`config.mk`:
```
export PLATFORM = ihp-sg13g2
export DESIGN_NAME = mw_pipe_buffer
export DESIGN_NICKNAME = d
export VERILOG_FILES = /design/src/rtl/mw_pipe_pkg.sv /design/src/rtl/mw_buf_slot.sv /design/src/rtl/mw_pipe_buffer.sv
export SDC_FILE = /design/constraint.sdc
export NUM_CORES = 1
export LEC_CHECK = 0
export ABC_AREA = 1
export BUFFER_PORTS_ARGS = -buffer_cell sg13g2_buf_2
export CORE_MARGIN = 24
export CORE_UTILIZATION = 35
export CTS_CLUSTER_DIAMETER = 80
export CTS_CLUSTER_SIZE = 6
export DETAILED_ROUTE_END_ITERATION = 7
export GPL_TIMING_DRIVEN = 1
export SKIP_CTS_REPAIR_TIMING = 1
export SLEW_MARGIN = 20
export SYNTH_ARGS = -nofsm -noshare
export SYNTH_HDL_FRONTEND = slang
export SYNTH_SLANG_ARGS = --single-unit
```
`constraint.sdc`:
```
create_clock -name clk -period 3.7 [get_ports clk]
set_input_delay 0.185 -clock clk [delete_from_list [all_inputs] [get_ports clk]]
set_output_delay 0.185 -clock clk [all_outputs]
set_load 0.005 [all_outputs]
```
`src/rtl/mw_pipe_pkg.sv`:
```
// Shared widths, state encoding and payload layout for the MEM->WB pipeline buffer.
// The default payload struct matches the default parameter widths.
package mw_pipe_pkg;

    localparam int DEF_CTRL_W        = 1;
    localparam int DEF_DATA_W        = 16;
    localparam int DEF_ADDR_W        = 3;
    localparam int DEF_CNT_W         = 16;
    localparam int CTRL_REGWRITE_BIT = 0;

    // Without the skid option only EMPTY and ONE (the FULL state) are reachable.
    typedef enum logic [1:0] {
        EMPTY = 2'd0,
        ONE   = 2'd1,
        TWO   = 2'd2
    } buf_state_e;

    typedef struct packed {
        logic [DEF_CTRL_W-1:0] ctrl;
        logic [DEF_DATA_W-1:0] data;
        logic [DEF_ADDR_W-1:0] addr;
    } mw_payload_t;

endpackage

```
`src/rtl/mw_buf_slot.sv`:
```
// One payload+valid holding register with load enable and synchronous clear.
// Loading an invalid entry zeroes the payload, so a bubble never carries stale data.
module mw_buf_slot #(
    parameter int W = 20
) (
    input  logic         clk,
    input  logic         rst_n,
    input  logic         clear,
    input  logic         load,
    input  logic         d_valid,
    input  logic [W-1:0] d,
    output logic         q_valid,
    output logic [W-1:0] q
);

    // NOTE: state registers use non-blocking assignments so every flop samples pre-edge values.
    always_ff @(posedge clk or negedge rst_n) begin
        if (!rst_n) begin
            q_valid <= 1'b0;
            q       <= '0;
        end else if (clear) begin
            q_valid <= 1'b0;
            q       <= '0;
        end else if (load) begin
            q_valid <= d_valid;
            q       <= d_valid ? d : '0;
        end
    end

endmodule

```
`src/rtl/mw_pipe_buffer.sv`:
```
// MEM->WB pipeline register with valid/ready handshake, flush and saturating stall counter.
// Define MW_PIPE_BUF_SKID_EN for a 2-entry skid buffer with a registered in_ready.
module mw_pipe_buffer
    import mw_pipe_pkg::*;
#(
    parameter int CTRL_W = DEF_CTRL_W,
    parameter int DATA_W = DEF_DATA_W,
    parameter int ADDR_W = DEF_ADDR_W,
    parameter int CNT_W  = DEF_CNT_W
) (
    input  logic              clk,
    input  logic              rst_n,
    input  logic              flush,
    input  logic              in_valid,
    output logic              in_ready,
    input  logic [CTRL_W-1:0] in_ctrl,
    input  logic [DATA_W-1:0] in_data,
    input  logic [ADDR_W-1:0] in_addr,
    output logic              out_valid,
    input  logic              out_ready,
    output logic [CTRL_W-1:0] out_ctrl,
    output logic [DATA_W-1:0] out_data,
    output logic [ADDR_W-1:0] out_addr,
    output logic              wb_en,
    output logic [CNT_W-1:0]  stall_cnt
);

    localparam int PW = CTRL_W + DATA_W + ADDR_W;

    buf_state_e    state;
    logic [PW-1:0] in_pl;
    logic [PW-1:0] main_d;
    logic [PW-1:0] main_q;
    logic          main_load;
    logic          main_dv;
    logic          main_v;

    assign in_pl = {in_ctrl, in_data, in_addr};

`ifdef MW_PIPE_BUF_SKID_EN
    logic          skid_v;
    logic [PW-1:0] skid_q;
    logic          skid_load;
    logic          skid_clear;
    logic          in_ready_q;

    assign in_ready = in_ready_q;

    // NOTE: every always_comb output gets a default first so no path can infer a latch.
    always_comb begin
        main_load = 1'b0;
        main_d    = in_pl;
        main_dv   = in_valid;
        unique case (state)
            EMPTY: main_load = 1'b1;
            ONE:   main_load = out_ready;
            TWO: begin
                main_load = out_ready;
                main_d    = skid_q;
                main_dv   = 1'b1;
            end
            default: main_load = 1'b1;
        endcase
    end

    assign skid_load  = (state == ONE) && in_valid && !out_ready;
    assign skid_clear = flush || ((state == TWO) && out_ready);

    mw_buf_slot #(.W(PW)) u_skid (
        .clk     (clk),
        .rst_n   (rst_n),
        .clear   (skid_clear),
        .load    (skid_load),
        .d_valid (in_valid),
        .d       (in_pl),
        .q_valid (skid_v),
        .q       (skid_q)
    );

    // in_ready is a registered FSM output, so out_ready never reaches it combinationally.
    always_ff @(posedge clk or negedge rst_n) begin
        if (!rst_n) begin
            state      <= EMPTY;
            in_ready_q <= 1'b1;
        end else if (flush) begin
            state      <= EMPTY;
            in_ready_q <= 1'b1;
        end else begin
            unique case (state)
                EMPTY: if (in_valid) state <= ONE;
                ONE: begin
                    if (in_valid && !out_ready) begin
                        state      <= TWO;
                        in_ready_q <= 1'b0;
                    end else if (!in_valid && out_ready) begin
                        state <= EMPTY;
                    end
                end
                TWO: begin
                    if (out_ready) begin
                        state      <= ONE;
                        in_ready_q <= 1'b1;
                    end
                end
                default: begin
                    state      <= EMPTY;
                    in_ready_q <= 1'b1;
                end
            endcase
        end
    end
`else
    assign in_ready  = (state == EMPTY) || out_ready;
    assign main_load = in_ready;
    assign main_d    = in_pl;
    assign main_dv   = in_valid;

    always_ff @(posedge clk or negedge rst_n) begin
        if (!rst_n) begin
            state <= EMPTY;
        end else if (flush) begin
            state <= EMPTY;
        end else if (main_load) begin
            state <= in_valid ? ONE : EMPTY;
        end
    end
`endif

    mw_buf_slot #(.W(PW)) u_main (
        .clk     (clk),
        .rst_n   (rst_n),
        .clear   (flush),
        .load    (main_load),
        .d_valid (main_dv),
        .d       (main_d),
        .q_valid (main_v),
        .q       (main_q)
    );

    assign out_valid                      = main_v;
    assign {out_ctrl, out_data, out_addr} = main_q;
    assign wb_en                          = main_v && out_ctrl[CTRL_REGWRITE_BIT];

    // Flush outranks a stall, and the counter holds at all-ones rather than wrapping.
    always_ff @(posedge clk or negedge rst_n) begin
        if (!rst_n) begin
            stall_cnt <= '0;
        end else if (out_valid && !out_ready && !flush && (stall_cnt != '1)) begin
            stall_cnt <= stall_cnt + CNT_W'(1);
        end
    end

endmodule

```
Word-level counts from Yosys, hierarchy flattened
Index checks and enable logic that the tools add are counted.

Memories: 0. Bits in registers: 39. Memory bits (read-only): 0. Bits of input ports: 25. Bits in writable memories: 0. Output and inout port bits: 39. Logic and storage cells: 23. Bits in latches: 0.

Eq/ne operators: 1. Bitwise operators: 0. Multiplexer cells: 8. Shift operators: 0. Order comparisons: 0. $add $sub $neg: 1. Reductions and logical operators: 9. Multiply operators: 0. Div/mod/pow operators: 0.

Operators with widths (count): two-way mux 20 bit (3); adder 16 x 1 -> 16 bit (second input constant) (1); != test 16 bit (second input constant) (1); logical AND 1 bit (4); two-way mux 2 bit (2); two-way mux 1 bit (3); logical NOT 1 bit (2); logical NOT 2 bit (1); nonzero test 2 bit (1); logical OR 1 bit (1).

Logic depth before layout (Yosys ltp)
Gate-level depths: netlist of run 1.

Depth in word-level cells: 4. Depth in mapped cells: 11. Depth with buffers taken out: 11.

Cells and area by module
From an unflattened synthesis of run 1, not the netlist that was laid out.

Cell total of the unflattened synthesis: 183. Area total of the unflattened synthesis: 3140.7 µm².

Modules (own cells, without submodules): mw_buf_slot (sequential area each 1028.8 µm², area each 1654.7 µm², instances 1, cells each 93); mw_pipe_buffer (sequential area each 832.8 µm², area each 1486.0 µm², instances 1, cells each 90).

Worst setup path before layout of run 1
Ideal clock, no wire load.

Path kind: register to register. Start point: register stall_cnt[0]. End point: register stall_cnt[5]. Stages on the path, launching flop included: 12. Path slack: 2.347 ns. Buffers on the path: 1. Data required time: 3.573 ns. Arrival time: 1.226 ns. Clock period less this slack: 1.353 ns. Setup time: 0.127 ns. Cells stage by stage: dfrbpq_1 > nand2_2 > nor3_2 > nand3_1 > nor3_2 > nand3_1 > nor2_2 > nand3_1 > nand2_2 > buf_8 > nand2_1 > o21ai_1.

Longest elaborated chain between the ends: 2. Elaborated cells between the ends (all ways): 3. Those cells by class: add/sub: 1; eq/ne: 1; reduce/logical: 1.

RTL lines: from (decl) (line mw_pipe_buffer.sv:25) `output logic [CNT_W-1:0] stall_cnt`; from (signal assigned) (line mw_pipe_buffer.sv:149) `stall_cnt <= stall_cnt + CNT_W'(1);`; parallel branches: the longest is 2 deep, another holds adder 16 x 1 -> 16 bit.

Several ways; the timed one is not identified. A chain may end at the register's enable or synchronous reset.

Worst setup path after layout of run 1
Start point: register stall_cnt[0]. End point: register stall_cnt[7].

The elaborated chain is that of the path after synthesis.

==> results of run 1 <==
[critical path: stages (launching register included)]
cell and delay, ns:
dfrbpq_1 0.25, nand2_2 0.09, nor3_2 0.10, nand3_1 0.17, nor3_2 0.10, nand3_1 0.23
nor2_2 0.08, nand3_1 0.10, nand2_2 0.07, buf_1 0.12, buf_1 0.17, nand2_1 0.08
o21ai_1 0.04
[per-stage QoR]
| step | total power [mW] | cell area [µm²] |
|---|---|---|
| 4_1_cts | 0.866 | 3860 |
| 2_1_floorplan | 0.633 | 3120 |
| 5_1_grt | 0.895 | 3860 |
| 3_5_place_dp | 0.681 | 3710 |
| 3_3_place_gp | 0.678 | 3710 |
| 6_report | 0.856 | 3860 |
[layout by cell type, fill, tap and decap left out, drive strengths merged]
cell,n
buf,85
nand2,45
inv,40
dfrbpq,37
o21ai,33
nor3,10
xnor2,9
nand3,6
nor2,4
nand4,2
nor2b,1
a21oi,1
nand3b,1
[synthesized netlist by cell type]
cell and number:
nand3b_1 1, buf_8 2, inv_1 36, nand2_2 2, nor2_2 2, nand3_1 6
nand2_1 43, nor2b_1 1, o21ai_1 33, dfrbpq_1 37, a21oi_1 1, buf_1 4
inv_2 1, nor3_1 6, xnor2_1 9, nor2_1 2, nand4_1 2, nor3_2 4
[routing by layer]
metal   global-route usage [%]  routed length [µm]
Metal3                    7.22                2830
Metal4                       0                  10
Metal5                       0                   0
Metal2                    11.4                3550
[worst max-delay path by stage]
stage                                          end                      from  slack [ns]  depth (start not counted)
after CTS                 stall_cnt[7]$_DFFE_PN0P_  stall_cnt[0]$_DFFE_PN0P_        1.95                         12
after detailed placement  stall_cnt[4]$_DFFE_PN0P_  stall_cnt[0]$_DFFE_PN0P_        1.98                         12
after global placement    stall_cnt[4]$_DFFE_PN0P_  stall_cnt[0]$_DFFE_PN0P_        2.07                         12
final                     stall_cnt[7]$_DFFE_PN0P_  stall_cnt[0]$_DFFE_PN0P_        1.97                         12
after global routing      stall_cnt[4]$_DFFE_PN0P_  stall_cnt[0]$_DFFE_PN0P_        1.76                         12
after floorplan           stall_cnt[5]$_DFFE_PN0P_  stall_cnt[0]$_DFFE_PN0P_        2.35                         11
[power by group through the flow]
stage          clock network [mW]  registers [mW]  logic [mW]
2_1_floorplan                   0           0.596      0.0370
3_3_place_gp                    0           0.596      0.0822
3_5_place_dp                    0           0.598      0.0829
4_1_cts                     0.191           0.591      0.0844
5_1_grt                     0.210           0.593      0.0923
6_report                    0.184           0.591      0.0816
[state kept, by name, summed over array words and instances, names as in the netlist]
register   cells
stall_cnt     16
state          1
u_main.q      20
[logic make-up (layout without fill, tap and decap cells)]
family | Yosys count | after routing | synth area share, %
AND/OR/NAND/NOR | 69 | 69 | 18.8
buffers and inverters | 43 | 125 | 8.96
flip-flops | 37 | 37 | 58.1
AO/OA/AOI/OAI | 34 | 34 | 9.89
XOR/XNOR | 9 | 9 | 4.19
[layout make-up]
type | instances | area, µm² | area share [%]
inverter | 37 | 203 | 5.27
multi-input combinational | 112 | 1030 | 26.6
clock buffer | 9 | 131 | 3.39
sequential | 37 | 1810 | 47.0
timing repair buffer | 76 | 666 | 17.3
clock inverter | 3 | 16.3 | 0.424
==> impl_metrics.tcl, run 1 <==
set metrics [dict create \
    yosysWarnings 1 \
    p_sw_mw 0.151 \
    tap_cells 0 \
    path_class "reg -> reg" \
    areaGrowthSynthToFinish_pct 23.6 \
    setup_ws_ns 1.97 \
    clock-sinks 37 \
    first_global_vias 1485 \
    grt_use_total_pct 4.54 \
    drt-pass1-iter-count 4 \
    grt_pass1_wl_mm 9.70 \
    grt_overflow_total 0 \
    die_w_um 142 \
    vias_per_cell 5.12 \
    initial_core_util_pct 36.5 \
    synthesis.area_um2 3120 \
    yosysTopAreaCell "dfrbpq_1" \
    fp.coreArea_um2 8530 \
    cp-start-kind "register" \
    hold_viol 0 \
    slew_headroom_pct 88.0 \
    cts_inserted_buffers 9 \
    slew_viol_final 0 \
    rows 24 \
    synth_nets 217 \
    place_hpwl_mm 5.22 \
    vias 1403 \
    holdPathEnd "u_main.q[11]$_DFFE_PN0P_" \
    antenna_found_initial 0 \
    p_comb_share_pct 9.5 \
    clockBufferDepth 2 \
    port_buffers 63 \
    cp_max_fo 8 \
    dp_cells 262 \
    powerDensity_nw_per_um2 222 \
    drive_gt1_share_pct 29.6 \
    min_from "in_data[8]" \
    cts_max_level 3 \
    fin_cells 274 \
    ctsRootBufferMaster "buf_4" \
    cp.required_ns 3.79 \
    cts.reportedPaths.clkPinSlew_ns 0.04 \
    ioPinCount 64 \
    min_path_type "in -> reg" \
    max_freq_mhz 578 \
    diodes 0 \
    clk_latency_ns 0.22 \
    yosysSeqAreaShare_pct 58.1 \
    routed_wl_mm 6.39 \
    end_kind "register" \
    post-place-ws_ns 1.98 \
    die-area_um2 20300 \
    fin_nets 298 \
    fin_util_pct 45.2 \
    fin_crit_sh_pct 46.8 \
    netlist_instances 192 \
    die_h_um 142 \
    routedWlPerCell_um 23.3 \
    fillers 551 \
    synth.distinct_cells 18 \
    reg2reg_depth 12 \
    netlist.area_leader.share_pct 58.1 \
    ant_nets 0 \
    setup_viol 0 \
    drc 0 \
    syn_avg_cell_area_um2 16.2 \
    p_clk_share_pct 21.4 \
    reg2reg_to "stall_cnt[7]$_DFFE_PN0P_" \
    ys_seq_elements 37 \
    max-cap-violations 0 \
    rsz0062_at_grt "no" \
    power_frac_seq_pct 69.0 \
    p_int_mw 0.705 \
    r2r_slack_ns 1.97 \
    final.setup_skew_ns 0.00526 \
    grt_max_degree 9 \
    cts_tree "built" \
    critPathArrivalTime_ns 1.83 \
    ir_drop_mv 1.22 \
    tightest_slew_ns 0.302 \
    first_iter_violations 52 \
    whs_path_depth 3 \
    p_leak_nw 305 \
    tns_ns 0 \
    holdWs_ns 0.129 \
    drv_fanout 0 \
    regToRegStartpoint "stall_cnt[0]$_DFFE_PN0P_" \
    synth_area_leaders "dfrbpq_1, nand2_1, o21ai_1, inv_1, xnor2_1" \
    place.gp.congestion 0.508 \
    swShare_pct 17.7 \
    period_needed_ns 1.73 \
    status "finished, final reports clean" \
]
(Power assumes the default switching activity.)
==> run 2: changes to the inputs <==
==> constraint.sdc (replaced) <==
create_clock -name clk -period 1.7 [get_ports clk]
set_input_delay 0.085 -clock clk [delete_from_list [all_inputs] [get_ports clk]]
set_output_delay 0.085 -clock clk [all_outputs]
set_load 0.005 [all_outputs]
==> run 2 against run 1 <==
Effect of this change: sequential share of layout area fell by 0.26 points; hold slack worse by 0.10 ns; critical path depth down 1; clock skew is 0.0027 ns lower; routed wire length is 0.36% higher; utilization grew 0.26 points; combinational power rose by 110%; global-route usage up 0.070 points; cell count grew 0.73%; critical path type unchanged; largest power group unchanged; highest routed layer unchanged.
==> impl_metrics.tcl, run 2 (synthesized netlist as in run 1, its figures left out) <==
set metrics [dict create \
    cp-start-kind "register" \
    status "finished, final reports clean" \
    path_class "reg -> reg" \
    cts.reportedPaths.clkPinSlew_ns 0.04 \
    slowest_stage "dfrbpq_1" \
    initial_core_util_pct 36.5 \
    min_path_type "in -> reg" \
    diodes 0 \
    fin_crit_sh_pct 86.0 \
    ioPinCount 64 \
    fin_nets 300 \
    cpMostUsedCell "nand3_1" \
    setup_ws_ns 0.238 \
    drive_gt1_share_pct 30.8 \
    tap_cells 0 \
    place_hpwl_mm 5.25 \
    reg2reg_to "stall_cnt[1]$_DFFE_PN0P_" \
    cp.required_ns 1.80 \
    holdPathEnd "u_main.q[13]$_DFFE_PN0P_" \
    rows 24 \
    critPathArrivalTime_ns 1.56 \
    grt_pass1_wl_mm 9.71 \
    fillers 543 \
    reg2reg_depth 11 \
    first_global_vias 1435 \
    slew_headroom_pct 87.7 \
    ant_nets 0 \
    p_leak_nw 305 \
    ir_drop_mv 3.37 \
    cts_inserted_buffers 9 \
    routed_wl_mm 6.42 \
    setup_viol 0 \
    fin_cells 276 \
    tightest_slew_ns 0.308 \
    period_needed_ns 1.46 \
    areaGrowthSynthToFinish_pct 24.3 \
    drt-pass1-iter-count 4 \
    largest_register_ffs 20 \
    clockBufferDepth 2 \
    crit_path_max_incr_delay_ns 0.25 \
    max_freq_mhz 684 \
    clk_latency_ns 0.23 \
    antenna_found_initial 0 \
    first_iter_violations 78 \
    layout_commonest_cell "buf_2" \
    die_w_um 142 \
    place.gp.congestion 0.504 \
    port_buffers 63 \
    hold_viol 0 \
    min_from "in_data[10]" \
    ctsRootBufferMaster "buf_4" \
    post-place-ws_ns 0.183 \
    die-area_um2 20300 \
    crit_chain "nand2_2 -> nor3_2 -> nand3_1 -> nor3_2 -> nand3_1 -> nor2_2 -> nand3_1 -> nand2_2 -> buf_2 -> nand2_1 -> o21ai_1" \
    drv_fanout 0 \
    top_register "u_main.q" \
    die_h_um 142 \
    max-cap-violations 0 \
    cts_max_level 3 \
    grt_use_total_pct 4.61 \
    slew_viol_final 0 \
    r2r_slack_ns 0.24 \
    regToRegStartpoint "stall_cnt[0]$_DFFE_PN0P_" \
    drc 0 \
    powerDensity_nw_per_um2 480 \
    vias_per_cell 4.96 \
    reg_top3 "u_main.q: 20 flops, stall_cnt: 16 flops, state: 1 flops" \
    grt_max_degree 9 \
    holdWs_ns 0.0258 \
    routedWlPerCell_um 23.2 \
    final_cell_area_um2 3880 \
    dp_cells 264 \
    rsz0062_at_grt "no" \
    cts_tree "built" \
    grt_overflow_total 0 \
    dpl-instance-area_um2 3730 \
    fp.coreArea_um2 8530 \
    cp_max_fo 8 \
    clock-sinks 37 \
    whs_path_depth 3 \
    tns_ns 0 \
    final.setup_skew_ns 0.00253 \
    vias 1368 \
    end_kind "register" \
    layout_common_cells "buf_2, nand2_1, inv_1" \
]
## run 2: changes by cell type in the layout (fill, tap and decap cells not counted), sizes merged
cell	change
buf	+2
## run 2: final cells by class
class / instances / area, µm² / share of cell area (%)
inverter: 37 / 203 / 5.24
multi-input combinational: 112 / 1030 / 26.5
clock inverter: 3 / 16.3 / 0.421
timing repair buffer: 78 / 688 / 17.7
sequential: 37 / 1810 / 46.7
clock buffer: 9 / 131 / 3.37
## run 2: through the flow
step / utilization [%] / power (mW)
finish: 45.4 / 1.86
detailed placement: 43.7 / 1.48
global route: 45.4 / 1.94
CTS: 45.4 / 1.88
floorplan: - / 1.38
global placement: 43.7 / 1.48
## run 2: routing by layer
metal   routed length, µm  up-vias  track usage, %  share of wire, %
Metal3               2770       10            6.96                43
Metal4                 31        0               0              0.48
Metal1                  -      799               -                 -
Metal2               3610      559            12.1                56
Metal5                  0        -               0                 0
## run 2: worst max-delay path by stage
stage	start	to	slack [ns]	cells after the start
6_report	stall_cnt[0]$_DFFE_PN0P_	stall_cnt[1]$_DFFE_PN0P_	0.24	11
5_1_grt	stall_cnt[0]$_DFFE_PN0P_	stall_cnt[1]$_DFFE_PN0P_	0.05	11
4_1_cts	stall_cnt[0]$_DFFE_PN0P_	stall_cnt[1]$_DFFE_PN0P_	0.17	11
3_5_place_dp	stall_cnt[0]$_DFFE_PN0P_	stall_cnt[10]$_DFFE_PN0P_	0.18	11
3_3_place_gp	stall_cnt[0]$_DFFE_PN0P_	stall_cnt[1]$_DFFE_PN0P_	0.29	11
2_1_floorplan	stall_cnt[0]$_DFFE_PN0P_	stall_cnt[5]$_DFFE_PN0P_	0.35	11
## run 2: power breakdown
part / internal [mW] / total (mW) / switching (mW)
logic: 0.0871 / 0.173 / 0.0863
registers: 1.25 / 1.29 / 0.0406
clock network: 0.199 / 0.398 / 0.199
## run 2: worst max-delay path, delay by kind of cell, from the launching register on
| family | cells | cell delay [ns] |
|---|---|---|
| flip-flops | 1 | 0.25 |
| AND/OR/NAND/NOR | 9 | 0.92 |
| buffers and inverters | 1 | 0.14 |
| AO/OA/AOI/OAI | 1 | 0.04 |
==> run 3: changes to the inputs <==
--- a/config.mk
+++ b/config.mk
@@ -13,6 +13,7 @@
 export CTS_CLUSTER_SIZE = 6
 export DETAILED_ROUTE_END_ITERATION = 7
 export GPL_TIMING_DRIVEN = 1
+export HOLD_SLACK_MARGIN = 0.03
 export SKIP_CTS_REPAIR_TIMING = 1
 export SLEW_MARGIN = 20
 export SYNTH_ARGS = -nofsm -noshare
==> run 3 against run 2 <==
Effect of this change: first-iteration DRC count up 22%; routed wire length up 4.8%; critical path type unchanged; combinational power up 15%.
==> impl_metrics.tcl, run 3 (synthesized netlist as in run 1, its figures left out) <==
set metrics [dict create \
    status "finished, final reports clean" \
    hold_viol 0 \
    cp_max_fo 8 \
    rows 24 \
    tns_ns 0 \
    slew_viol_final 0 \
    p_sw_mw 0.333 \
    max-cap-violations 0 \
    cpMostUsedCell "nand3_1" \
    vias 1432 \
    r2r_slack_ns 0.24 \
    p_comb_share_pct 10.5 \
    die-area_um2 20300 \
    cts.reportedPaths.clkPinSlew_ns 0.04 \
    drt-pass1-iter-count 4 \
    antenna_found_initial 0 \
    layout_common_cells "buf_2, nand2_1, inv_1" \
    ioPinCount 64 \
    fin_cells 294 \
    cts_inserted_buffers 9 \
    clk_latency_ns 0.23 \
    clockBufferDepth 2 \
    diodes 0 \
    place_hpwl_mm 5.25 \
    fin_nets 318 \
    grt_max_degree 9 \
    ir_drop_mv 2.11 \
    grt_overflow_total 0 \
    grt_pass1_wl_mm 9.71 \
    cp-start-kind "register" \
    tap_cells 0 \
    top_register "u_main.q" \
    fin_crit_sh_pct 86.0 \
    cp.required_ns 1.80 \
    max_freq_mhz 684 \
    cts_tree "built" \
    setup_viol 0 \
    power_frac_seq_pct 68.2 \
    first_iter_violations 95 \
    rsz0062_at_grt "no" \
    initial_core_util_pct 36.5 \
    fillers 517 \
    largest_register_ffs 20 \
    slowest_stage "dfrbpq_1" \
    drv_fanout 0 \
    cts_max_level 3 \
    first_global_vias 1435 \
    place.gp.congestion 0.504 \
    tightest_slew_ns 0.305 \
    die_h_um 142 \
    drc 0 \
    min_path_type "in -> reg" \
    p_int_mw 1.56 \
    grt_use_total_pct 4.61 \
    period_needed_ns 1.46 \
    ctsRootBufferMaster "buf_4" \
    holdWs_ns 0.0520 \
    ant_nets 0 \
    powerDensity_nw_per_um2 453 \
    clock-sinks 37 \
    vias_per_cell 4.87 \
    reg2reg_depth 11 \
    crit_cells 11 \
    routedWlPerCell_um 22.9 \
    critPathTopFamily "simple AND/OR/NAND/NOR gates" \
    crit_path_max_incr_delay_ns 0.25 \
    end_kind "register" \
    path_class "reg -> reg" \
    whs_path_depth 3 \
    fp.coreArea_um2 8530 \
    die_w_um 142 \
    reg_top3 "u_main.q: 20 flops, stall_cnt: 16 flops, state: 1 flops" \
    routed_wl_mm 6.72 \
    drive_gt1_share_pct 28.9 \
    p_clk_share_pct 21.2 \
    layout_commonest_cell "buf_2" \
    slew_headroom_pct 87.8 \
    swShare_pct 17.6 \
    crit_chain "nand2_2 -> nor3_2 -> nand3_1 -> nor3_2 -> nand3_1 -> nor2_2 -> nand3_1 -> nand2_2 -> buf_2 -> nand2_1 -> o21ai_1" \
    worst-path-buf-inv 1 \
    p_leak_nw 294 \
    areaGrowthSynthToFinish_pct 33.7 \
    port_buffers 63 \
    dp_cells 264 \
    critPathArrivalTime_ns 1.56 \
    final.setup_skew_ns 0.00484 \
]
==> run 3: cell type report <==
| class | count | area, µm² | area share, % |
|---|---|---|---|
| Sequential cell | 37 | 1810 | 43.5 |
| Multi-Input combinational cell | 112 | 1030 | 24.6 |
| Timing Repair Buffer | 96 | 982 | 23.5 |
| Inverter | 37 | 203 | 4.87 |
| Clock buffer | 9 | 131 | 3.13 |
| Clock inverter | 3 | 16.3 | 0.391 |
==> run 3: stage by stage <==
stage / util (%) / instance area [µm²] / worst slack, ns / total power, mW
after floorplan: - / 3120 / 0.347 / 1.38
after global placement: 43.7 / 3730 / 0.294 / 1.48
after detailed placement: 43.7 / 3730 / 0.183 / 1.48
after CTS: 45.4 / 3870 / 0.168 / 1.88
after global routing: 48.9 / 4170 / 0.0496 / 1.97
final: 48.9 / 4170 / 0.238 / 1.89
==> run 3: worst paths after layout <==
kind / from / endpoint
worst min register to register: u_main.q[11]$_DFFE_PN0P_ / u_main.q[11]$_DFFE_PN0P_
worst min-delay path: in_data[0] / u_main.q[3]$_DFFE_PN0P_
max in group asynchronous: rst_n / u_main.q[5]$_DFFE_PN0P_
worst max-delay path: stall_cnt[0]$_DFFE_PN0P_ / stall_cnt[1]$_DFFE_PN0P_
worst max register to register: stall_cnt[0]$_DFFE_PN0P_ / stall_cnt[1]$_DFFE_PN0P_
min in group asynchronous: rst_n / stall_cnt[2]$_DFFE_PN0P_
==> run 3: power groups by stage <==
stage	Sequential, mW	Combinational (mW)	Clock [mW]
final	1.29	0.199	0.402
after global routing	1.29	0.225	0.454
after CTS	1.29	0.180	0.411
after detailed placement	1.30	0.179	0
after global placement	1.30	0.178	0
after floorplan	1.30	0.0804	0
==> run 3: worst min-delay path, delay by kind of cell <==
kind / cells / cell delay, ns
buffers and inverters: 2 / 0.09
AO/OA/AOI/OAI: 1 / 0.07
==> run 3: routing by layer <==
metal   routed length, µm  GRT usage [%]  vias up
Metal1                  -              -      835
Metal2               3890           12.1      587
Metal3               2780           6.96       10
Metal4                 49              0        0
Metal5                  0              0        -
